--- config.mk ---
export PLATFORM = asap7
export DESIGN_NAME = relu_maxpool_stream
export DESIGN_NICKNAME = d
export VERILOG_FILES = /design/src/rtl/cnn_pkg.sv /design/src/rtl/pool_row_buffer.sv /design/src/rtl/relu_maxpool_stream.sv
export SDC_FILE = /design/constraint.sdc
export NUM_CORES = 1
export LEC_CHECK = 0
export BUFFER_PORTS_ARGS = -buffer_cell BUFx3_ASAP7_75t_R
export CAP_MARGIN = 20
export CELL_PAD_IN_SITES_DETAIL_PLACEMENT = 1
export CELL_PAD_IN_SITES_GLOBAL_PLACEMENT = 1
export CORE_MARGIN = 1
export CORE_UTILIZATION = 50
export CORNER = BC
export DETAILED_ROUTE_END_ITERATION = 10
export GPL_TIMING_DRIVEN = 0
export PLACE_DENSITY_LB_ADDON = 0.2
export SLEW_MARGIN = 10
export SYNTH_ARGS = -nofsm -noshare
export SYNTH_HDL_FRONTEND = slang
export SYNTH_SLANG_ARGS = --single-unit
--- constraint.sdc ---
# times in ps, capacitances in fF
create_clock -name clk -period 690 [get_ports clk]
set_input_delay 138 -clock clk [delete_from_list [all_inputs] [get_ports clk]]
set_output_delay 138 -clock clk [all_outputs]
set_load 0.5 [all_outputs]
--- src/rtl/cnn_pkg.sv ---
// Shared pixel type, plane geometry and small helpers for the CNN stream stages.
package cnn_pkg;

    localparam int unsigned DATA_W  = 16;
    localparam int unsigned IN_DIM  = 27;
    localparam int unsigned POOL    = 3;
    localparam int unsigned STRIDE  = 2;
    localparam int unsigned OUT_DIM = (IN_DIM - POOL) / STRIDE + 1;

    // Counter width for input row/col and index width for pooled windows.
    localparam int unsigned CNT_W = $clog2(IN_DIM);
    localparam int unsigned IDX_W = $clog2(OUT_DIM);

    typedef logic signed [DATA_W-1:0] pixel_t;

    // Signed maximum of two pixels.
    function automatic pixel_t pix_max(input pixel_t a, input pixel_t b);
        return (a > b) ? a : b;
    endfunction

    // Clamp negative pixels to zero.
    function automatic pixel_t relu(input pixel_t x);
        return x[DATA_W-1] ? pixel_t'(0) : x;
    endfunction

endpackage

--- src/rtl/pool_row_buffer.sv ---
// Two ping-pong banks of per-window vertical accumulators for the max-pool stage.
module pool_row_buffer
    import cnn_pkg::*;
(
    input  logic             clk,
    input  logic             wr_en,
    input  logic             wr_max,
    input  logic             wr_sel,
    input  logic [IDX_W-1:0] wr_idx,
    input  pixel_t           wr_data,
    input  logic             rd_sel,
    input  logic [IDX_W-1:0] rd_idx,
    output pixel_t           rd_data_c
);

    pixel_t mem_q [2][OUT_DIM];
    pixel_t mem_d [2][OUT_DIM];

    // Plain write starts a window row; max-write folds in a further row.
    always_comb begin
        mem_d = mem_q;
        if (wr_en) begin
            mem_d[wr_sel][wr_idx] = wr_max ? pix_max(mem_q[wr_sel][wr_idx], wr_data) : wr_data;
        end
    end

    // Accumulator storage; contents are always written before being read.
    always_ff @(posedge clk) begin
        mem_q <= mem_d;
    end

    // Combinational read of the bank holding the window being completed.
    assign rd_data_c = mem_q[rd_sel][rd_idx];

endmodule

--- src/rtl/relu_maxpool_stream.sv ---
// ReLU followed by 3x3 stride-2 max-pool on a streamed 27x27 plane.
module relu_maxpool_stream
    import cnn_pkg::*;
(
    input  logic              clk,
    input  logic              rst,
    input  logic [DATA_W-1:0] in_data,
    input  logic              in_valid,
    input  logic              in_sof,
    output logic              in_ready,
    output logic [DATA_W-1:0] out_data,
    output logic              out_valid,
    output logic              out_last,
    input  logic              out_ready
);

    logic [CNT_W-1:0] row_q, row_d;
    logic [CNT_W-1:0] col_q, col_d;
    pixel_t           hmax_q, hmax_d;
    pixel_t           out_data_q, out_data_d;
    logic             out_valid_q, out_valid_d;
    logic             out_last_q, out_last_d;

    logic             accept;
    logic [CNT_W-1:0] eff_row;
    logic [CNT_W-1:0] eff_col;
    logic             row_last;
    logic             col_last;
    logic             col_even;
    logic             h_done;
    logic [IDX_W-1:0] k_idx;
    pixel_t           pix;
    pixel_t           hval;

    logic             wr_en;
    logic             wr_max;
    logic             wr_sel;
    logic             rd_sel;
    logic             res_load;
    pixel_t           rd_data_c;

    // Stall the input only while a result is waiting on downstream.
    assign in_ready = !out_valid_q || out_ready;

    // Position tracking, horizontal max, bank control and output register next-state.
    always_comb begin
        accept   = in_valid && in_ready;
        eff_row  = in_sof ? '0 : row_q;
        eff_col  = in_sof ? '0 : col_q;
        row_last = (eff_row == CNT_W'(IN_DIM - 1));
        col_last = (eff_col == CNT_W'(IN_DIM - 1));
        col_even = !eff_col[0];
        pix      = relu(pixel_t'(in_data));
        hval     = pix_max(hmax_q, pix);
        // Even columns from 2 up close horizontal window (col/2 - 1).
        h_done   = accept && col_even && (eff_col != '0);
        k_idx    = IDX_W'(eff_col[CNT_W-1:1]) - IDX_W'(1);

        row_d       = row_q;
        col_d       = col_q;
        hmax_d      = hmax_q;
        wr_en       = 1'b0;
        wr_max      = 1'b0;
        wr_sel      = 1'b0;
        rd_sel      = 1'b0;
        res_load    = 1'b0;
        out_valid_d = out_valid_q && !out_ready;
        out_data_d  = out_data_q;
        out_last_d  = out_last_q;

        if (accept) begin
            if (col_last) begin
                col_d = '0;
                row_d = row_last ? '0 : eff_row + CNT_W'(1);
            end else begin
                col_d = eff_col + CNT_W'(1);
                row_d = eff_row;
            end
            // A shared even column both closes one window and opens the next.
            hmax_d = col_even ? pix : hval;
        end

        // Window r lives in bank r[0]; for row R that bank index is R[1].
        if (h_done) begin
            if (eff_row[0]) begin
                wr_en  = 1'b1;
                wr_max = 1'b1;
                wr_sel = eff_row[1];
            end else begin
                if (!row_last) begin
                    wr_en  = 1'b1;
                    wr_sel = eff_row[1];
                end
                if (eff_row != '0) begin
                    rd_sel   = !eff_row[1];
                    res_load = 1'b1;
                end
            end
        end

        if (res_load) begin
            out_valid_d = 1'b1;
            out_data_d  = pix_max(rd_data_c, hval);
            out_last_d  = row_last && col_last;
        end
    end

    // State and output registers with synchronous reset.
    always_ff @(posedge clk) begin
        if (rst) begin
            row_q       <= '0;
            col_q       <= '0;
            hmax_q      <= '0;
            out_data_q  <= '0;
            out_valid_q <= 1'b0;
            out_last_q  <= 1'b0;
        end else begin
            row_q       <= row_d;
            col_q       <= col_d;
            hmax_q      <= hmax_d;
            out_data_q  <= out_data_d;
            out_valid_q <= out_valid_d;
            out_last_q  <= out_last_d;
        end
    end

    // Vertical accumulator banks.
    pool_row_buffer u_row_buf (
        .clk       (clk),
        .wr_en     (wr_en),
        .wr_max    (wr_max),
        .wr_sel    (wr_sel),
        .wr_idx    (k_idx),
        .wr_data   (hval),
        .rd_sel    (rd_sel),
        .rd_idx    (k_idx),
        .rd_data_c (rd_data_c)
    );

    assign out_data  = out_data_q;
    assign out_valid = out_valid_q;
    assign out_last  = out_last_q;

endmodule

==> impl_metrics.yaml, run 1 <==
status:
  outcome: "complete, no violations"
clock_network:
  cts.clk_slew.worst_paths_ps: 18
  clock_path_buffers: 3
  cts_hold_buf: 0
  cts_tree: "done"
  post_cts_resized: 0
  clock-sinks: 432
  cts_max_level: 1
  cts_setup_buffers: 0
  cts-buffers-inserted: 25
  clkLatencyLatePin_ps: 84
  root_buffer: "BUFx8"
cells_and_area:
  multi_input_area_um2: 294
  seq_area_um2: 126
  final_cell_mix: "943 x OR3x1, 478 x BUFx2, 432 x DFFHQNx1, 387 x NAND2x1, 353 x OA211x2"
  stdcell_area_um2: 494
  antennaDiodeCount: 0
  layout.cells.non_filler: 4526
  drive_above_1_share_pct: 31.1
  fill_cells: 7001
  nNetsFinal: 4245
  syn_to_final_growth_pct: 4.92
  final_core_util_pct: 52.8
  layout_commonest_cell: "OR3x1"
sta:
  fin_ws_ps: 25.8
  finalHoldViolations: 0
  period_minus_slack_ps: 664
  max_freq_ghz: 1.51
  relSlewSlack_pct: 46.5
  finalSetupTns_ps: 0
  hold_ws_ps: 42.9
  finalMaxSlewViolations: 0
  fin_crit_sh_pct: 96.3
  setup_violations: 0
  fin_worst_skew_ps: 11.7
  tightest_slew_ps: 171
  grt_setup_unrepaired: "false"
floorplanning:
  chipWidth_um: 32.7
  chipHeight_um: 32.7
  initial_core_util_pct: 50.4
  die_area_um2: 1070
  fp-row-count: 113
  ios: 40
  core_area_um2: 934
power_and_ir_drop:
  p_leak_nw: 370
  peakVddDrop_v: 0.00249
  finalPower_mw: 2.10
  power_density_nw_per_um2: 4250
worst_setup_path:
  crit_fanout: 10
  startpoint_type: "input port"
  crit_required_ps: 759
  arrival_ps: 733
  path_class: "input port to flop"
  cp-end-kind: "flop"
placement:
  post-place-ws_ps: -29.6
  dpl.hpwl_um: 17300
  postPlaceCellArea_um2: 482
  numPortBuffers: 37
  placed_cells_incl_taps: 4480
  gp_congestion: 0.914
synthesis:
  netlist_instances: 4160
  syn_area_per_cell_um2: 0.113
  synthDistinctLibCells: 40
  synth-seq-area-share_pct: 26.8
  ys_warn_count: 1
  postSynth.asyncResetShare_pct: 0
  syn-cell-area_um2: 470
  synth_ff_type: "DFFHQNx1"
  synthesis.nets: 4181
  synth-seq-cells: 432
routing:
  vias_per_cell: 10.6
  routed_wl_um: 23600
  route.detailed.drc: 0
  dr_total_vias: 48035
  routedWlPerCell_um: 5.20
  dr.pass1.iters: 7
  drt-initial-drc-count: 1898
  drtAntennaViolNets: 0
hold_path:
  hold_class: "flop to flop"
global_route:
  grt_max_degree: 24
  grt_usage_pct: 25.0
  grt_pass1_wl_um: 30400
  grt_overflow_total: 0
  grt_pass1_vias: 39642
run:
  maxCapViolCount: 0
-- path summary, 6_finish.rpt --
| check | from | end | slack [ps] | depth (start not counted) |
|---|---|---|---|---|
| worst max-delay path | in_sof | u_row_buf.mem_q[152] | 26 | 19 |
| worst min-delay path | out_data[8] | out_data[8] | 43 | 1 |
| worst max register to register | col_q[4] | u_row_buf.mem_q[152] | 38 | 19 |
| worst min register to register | out_data[8] | out_data[8] | 43 | 1 |
-- critical path, stage by stage --
cell      delay (ps)
BUFx3             15
BUFx2             26
NOR2x1            44
BUFx2             40
BUFx2             47
NAND2x1           19
NAND2x1           14
OA21x2            17
AO21x1            19
AOI221x1          78
XNOR2x2           40
OR5x1             38
AO221x1           28
AOI221x1          27
BUFx3             28
BUFx3             26
BUFx2             28
OR3x1             15
AND3x1            18
-- per-layer routing --
metal | global-route usage (%) | wire length, um | vias up
M7 | 0.269 | 50 | -
M2 | 49.5 | 6670 | 24902
M6 | 1.82 | 461 | 32
M5 | 13.2 | 2200 | 302
M4 | 14.9 | 4360 | 1642
M3 | 45.3 | 9810 | 6155
M1 | - | - | 15002
-- cells in the mapped netlist, types with 7 or more instances --
cell type	count	area [um2]
AND5x1	33	3.85
AOI221x1	18	3.67
NOR3x1	9	1.44
AND2x2	126	11.0
OR4x1	97	9.90
AO221x1	23	3.35
NAND3x1	12	1.92
AOI22x1	16	2.33
INVx1	280	12.2
OA211x2	353	41.2
AOI211x1	50	8.75
OA22x2	22	3.21
NOR2x1	44	3.85
BUFx2	477	34.8
NAND2x1	387	33.9
AO211x2	7	1.63
AOI21x1	28	3.27
BUFx4f	9	1.05
DFFHQNx1	432	126
BUFx3	26	2.27
OA31x2	9	1.97
OAI22x1	15	2.19
OA21x2	131	13.4
OR3x1	943	82.5
AND4x1	28	2.86
MAJx2	11	1.44
AO21x1	105	9.19
OR5x1	13	1.52
AO32x1	29	3.38
OR2x2	28	2.45
AND3x1	280	24.5
XNOR2x2	22	3.53
OAI21x1	77	8.98
-- area by class of cell --
| type | instances | area share, % |
|---|---|---|
| Clock inverter | 8 | 0.260 |
| Tie cell | 1 | 0.00886 |
| Tap cell | 283 | 1.67 |
| Clock buffer | 38 | 2.11 |
| Inverter | 280 | 2.48 |
| Sequential cell | 432 | 25.5 |
| Timing Repair Buffer | 37 | 0.656 |
| Multi-Input combinational cell | 2932 | 59.5 |
| Buffer | 515 | 7.83 |
-- power by group --
| group | leakage (nW) | internal, mW | switching [mW] |
|---|---|---|---|
| Combinational | 296 | 0.107 | 0.211 |
| Sequential | 62.6 | 0.949 | 0.00855 |
| Clock | 11.0 | 0.440 | 0.385 |
| Total | 370 | 1.50 | 0.604 |
-- state kept, by name, summed over array words and instances, names as in the netlist --
name             count
u_row_buf.mem_q    390
out_data            15
row_q                5
out_last             1
hmax_q              15
out_valid            1
col_q                5
-- logic make-up (layout without fill, tap and decap cells) --
logic type / Yosys count / in the layout / share of synthesized area [%]
AOI/OAI and AO/OA: 894 / 894 / 23.0
xor gates and xnor gates: 27 / 27 / 0.920
adders and majority gates: 11 / 11 / 0.307
buffers and inverters: 795 / 878 / 10.8
DFF: 432 / 432 / 26.8
other: 1 / 1 / 0.00930
and+or+nand+nor: 2000 / 2000 / 38.2
Power figures use the tool's default switching activity.
==> run 2: changes to the inputs <==
--- a/config.mk
+++ b/config.mk
@@ -14,7 +14,7 @@
 export CORNER = BC
 export DETAILED_ROUTE_END_ITERATION = 10
 export GPL_TIMING_DRIVEN = 0
-export PLACE_DENSITY_LB_ADDON = 0.2
+export PLACE_DENSITY_LB_ADDON = 0.1
 export SLEW_MARGIN = 10
 export SYNTH_ARGS = -nofsm -noshare
 export SYNTH_HDL_FRONTEND = slang
==> run 2 against run 1 <==
Sequential cell count stayed put. Utilization about the same. Sequential share of layout area about the same. Design area is essentially flat. Worst hold slack improved by 0.14 ps. Routed wire length rose by 1.2%. Critical path type unchanged. Largest power group unchanged.
==> impl_metrics.yaml, run 2 (synthesis gave the netlist of run 1 again) <==
cells_and_area:
  top_register: "u_row_buf.mem_q"
  syn_to_final_growth_pct: 4.99
  layout.cells.non_filler: 4525
  layout_commonest_cell: "OR3x1"
  largest_register_ffs: 390
  final_cell_mix: "943 x OR3x1, 479 x BUFx2, 432 x DFFHQNx1, 387 x NAND2x1, 353 x OA211x2"
  antennaDiodeCount: 0
  fill_cells: 6994
  nNetsFinal: 4245
  drive_above_1_share_pct: 31.1
clock_network:
  cts-buffers-inserted: 25
  clock-sinks: 432
  cts_max_level: 1
  cts_hold_buf: 0
  cts_setup_buffers: 0
  post_cts_resized: 0
  root_buffer: "BUFx8"
  clock_path_buffers: 3
  clkLatencyLatePin_ps: 87
  cts.clk_slew.worst_paths_ps: 16
  cts_tree: "done"
floorplanning:
  chipWidth_um: 32.7
  core_area_um2: 934
  fp-row-count: 113
  chipHeight_um: 32.7
  ios: 40
  initial_core_util_pct: 50.4
  die_area_um2: 1070
placement:
  dpl.hpwl_um: 17600
  gp_congestion: 0.886
  numPortBuffers: 37
  post-place-ws_ps: -26.5
  placed_cells_incl_taps: 4480
worst_setup_path:
  r2r-end: "u_row_buf.mem_q[157]"
  crit_path_end: "u_row_buf.mem_q[157]"
  path_class: "input port to flop"
  cp-end-kind: "flop"
  crit_cells: 20
  critPathBufInv: 8
  rr_worst_depth: 20
  startpoint_type: "input port"
  cp-startpoint: "in_valid"
  r2r_slack_ps: 45
  crit_family: "compound AO/OA/AOI/OAI gates"
  critical_path.max_stage_delay_ps: 67
  crit_chain: "BUFx3, OAI21x1, OR4x1, BUFx3, OR3x1, BUFx3, BUFx4f, BUFx2, OA211x2, AO21x1, AOI221x1, XNOR2x2, OR5x1, AO221x1, AOI221x1, BUFx3, BUFx3, BUFx2, OR3x1, AND3x1"
  crit_required_ps: 760
  rr_startpoint: "col_q[3]"
  crit_fanout: 10
  crit_slowest_cell: "AOI221x1"
  crit_path_frequent_cell: "BUFx3"
  arrival_ps: 731
power_and_ir_drop:
  p_clk_share_pct: 39.3
  finalPower_mw: 2.10
  pwr-share-comb_pct: 15.2
  seq_power_share_pct: 45.5
  p_int_mw: 1.49
  peakVddDrop_v: 0.00248
  power_switching_uw: 615
  p_leak_nw: 370
  power_density_nw_per_um2: 4260
  swShare_pct: 29.3
routing:
  dr_total_vias: 48022
  dr.pass1.iters: 6
  drt-initial-drc-count: 1848
  vias_per_cell: 10.6
  drtAntennaViolNets: 0
  routed_wl_um: 23800
  routedWlPerCell_um: 5.27
  route.detailed.drc: 0
sta:
  relSlewSlack_pct: 47.1
  fin_crit_sh_pct: 95.7
  fin_worst_skew_ps: 14.6
  finalSetupTns_ps: 0
  fin_ws_ps: 29.5
  max_freq_ghz: 1.51
  finalMaxSlewViolations: 0
  setup_violations: 0
  hold_ws_ps: 43.1
  period_minus_slack_ps: 661
  grt_setup_unrepaired: "false"
  tightest_slew_ps: 169
  finalHoldViolations: 0
status:
  outcome: "complete, no violations"
hold_path:
  hold_class: "flop to flop"
run:
  maxCapViolCount: 0
global_route:
  grt_use_m3_pct: 46.0
  grt_pass1_vias: 39309
  grt_usage_pct: 25.3
  gr-usage-m4_pct: 15.1
  grt_max_degree: 25
  grt_overflow_total: 0
  top_usage_layer: "M2"
  grt_util_m2_pct: 50.1
  grt_pass1_wl_um: 30500
-- run 2: changes by cell type in the layout (fill, tap and decap cells not counted) --
cell / before / now
BUFx12: 6 / 3
INVx3: 4 / 2
BUFx2: 478 / 479
BUFx24: 2 / 3
BUFx4f: 13 / 12
CKINVDCx5p33: 0 / 1
CKINVDCx8: 0 / 1
INVx6: 0 / 1
-- run 2: worst reg2reg max path: cells and delay by family, from the launching register on --
family,cells,stage delay [ps]
buffers and inverters,8,216
AOI/OAI and AO/OA,5,186
and+or+nand+nor,6,146
xor gates and xnor gates,1,49
DFF,1,37
-- run 2: power groups by stage --
stage                     logic [mW]  registers [mW]  clock network (mW)
final                          0.320           0.957               0.826
after global routing           0.317           0.956               0.842
after CTS                      0.306           0.958               0.816
after detailed placement       0.306           0.991                   0
after global placement         0.305           0.991                   0
after floorplan                0.222           0.988                   0
-- run 2: cell type report --
class | count | area (um2) | area share (%)
sequential | 432 | 126 | 25.5
inverter | 280 | 12.2 | 2.48
tap | 283 | 8.25 | 1.67
multi-input combinational | 2932 | 294 | 59.4
timing repair buffer | 37 | 3.24 | 0.655
clock buffer | 36 | 10.1 | 2.04
tie | 1 | 0.0437 | 0.00886
clock inverter | 9 | 1.90 | 0.384
buffer | 515 | 38.7 | 7.83
-- run 2: routing by layer --
layer	wire length (um)	vias up
M5	2180	309
M7	24	-
M3	10100	5928
M6	453	40
M2	6750	25148
M4	4360	1596
M1	-	15001
-- run 2: how the worst min path moves through the flow --
stage	startpoint	to	slack, ps	cells after the start
finish	out_data[11]	out_data[11]	43	1
global route	out_data[10]	out_data[10]	43	1
CTS	out_data[10]	out_data[10]	43	1
detailed placement	out_data[1]	out_data[1]	42	1
global placement	out_data[8]	out_data[8]	42	1
floorplan	out_data[0]	out_data[0]	41	1
-- run 2: stage by stage --
step / cell area, um2 / utilization, %
floorplan: 470 / -
global placement: 482 / 51.6
detailed placement: 482 / 51.6
CTS: 494 / 52.9
global route: 494 / 52.9
finish: 494 / 52.9
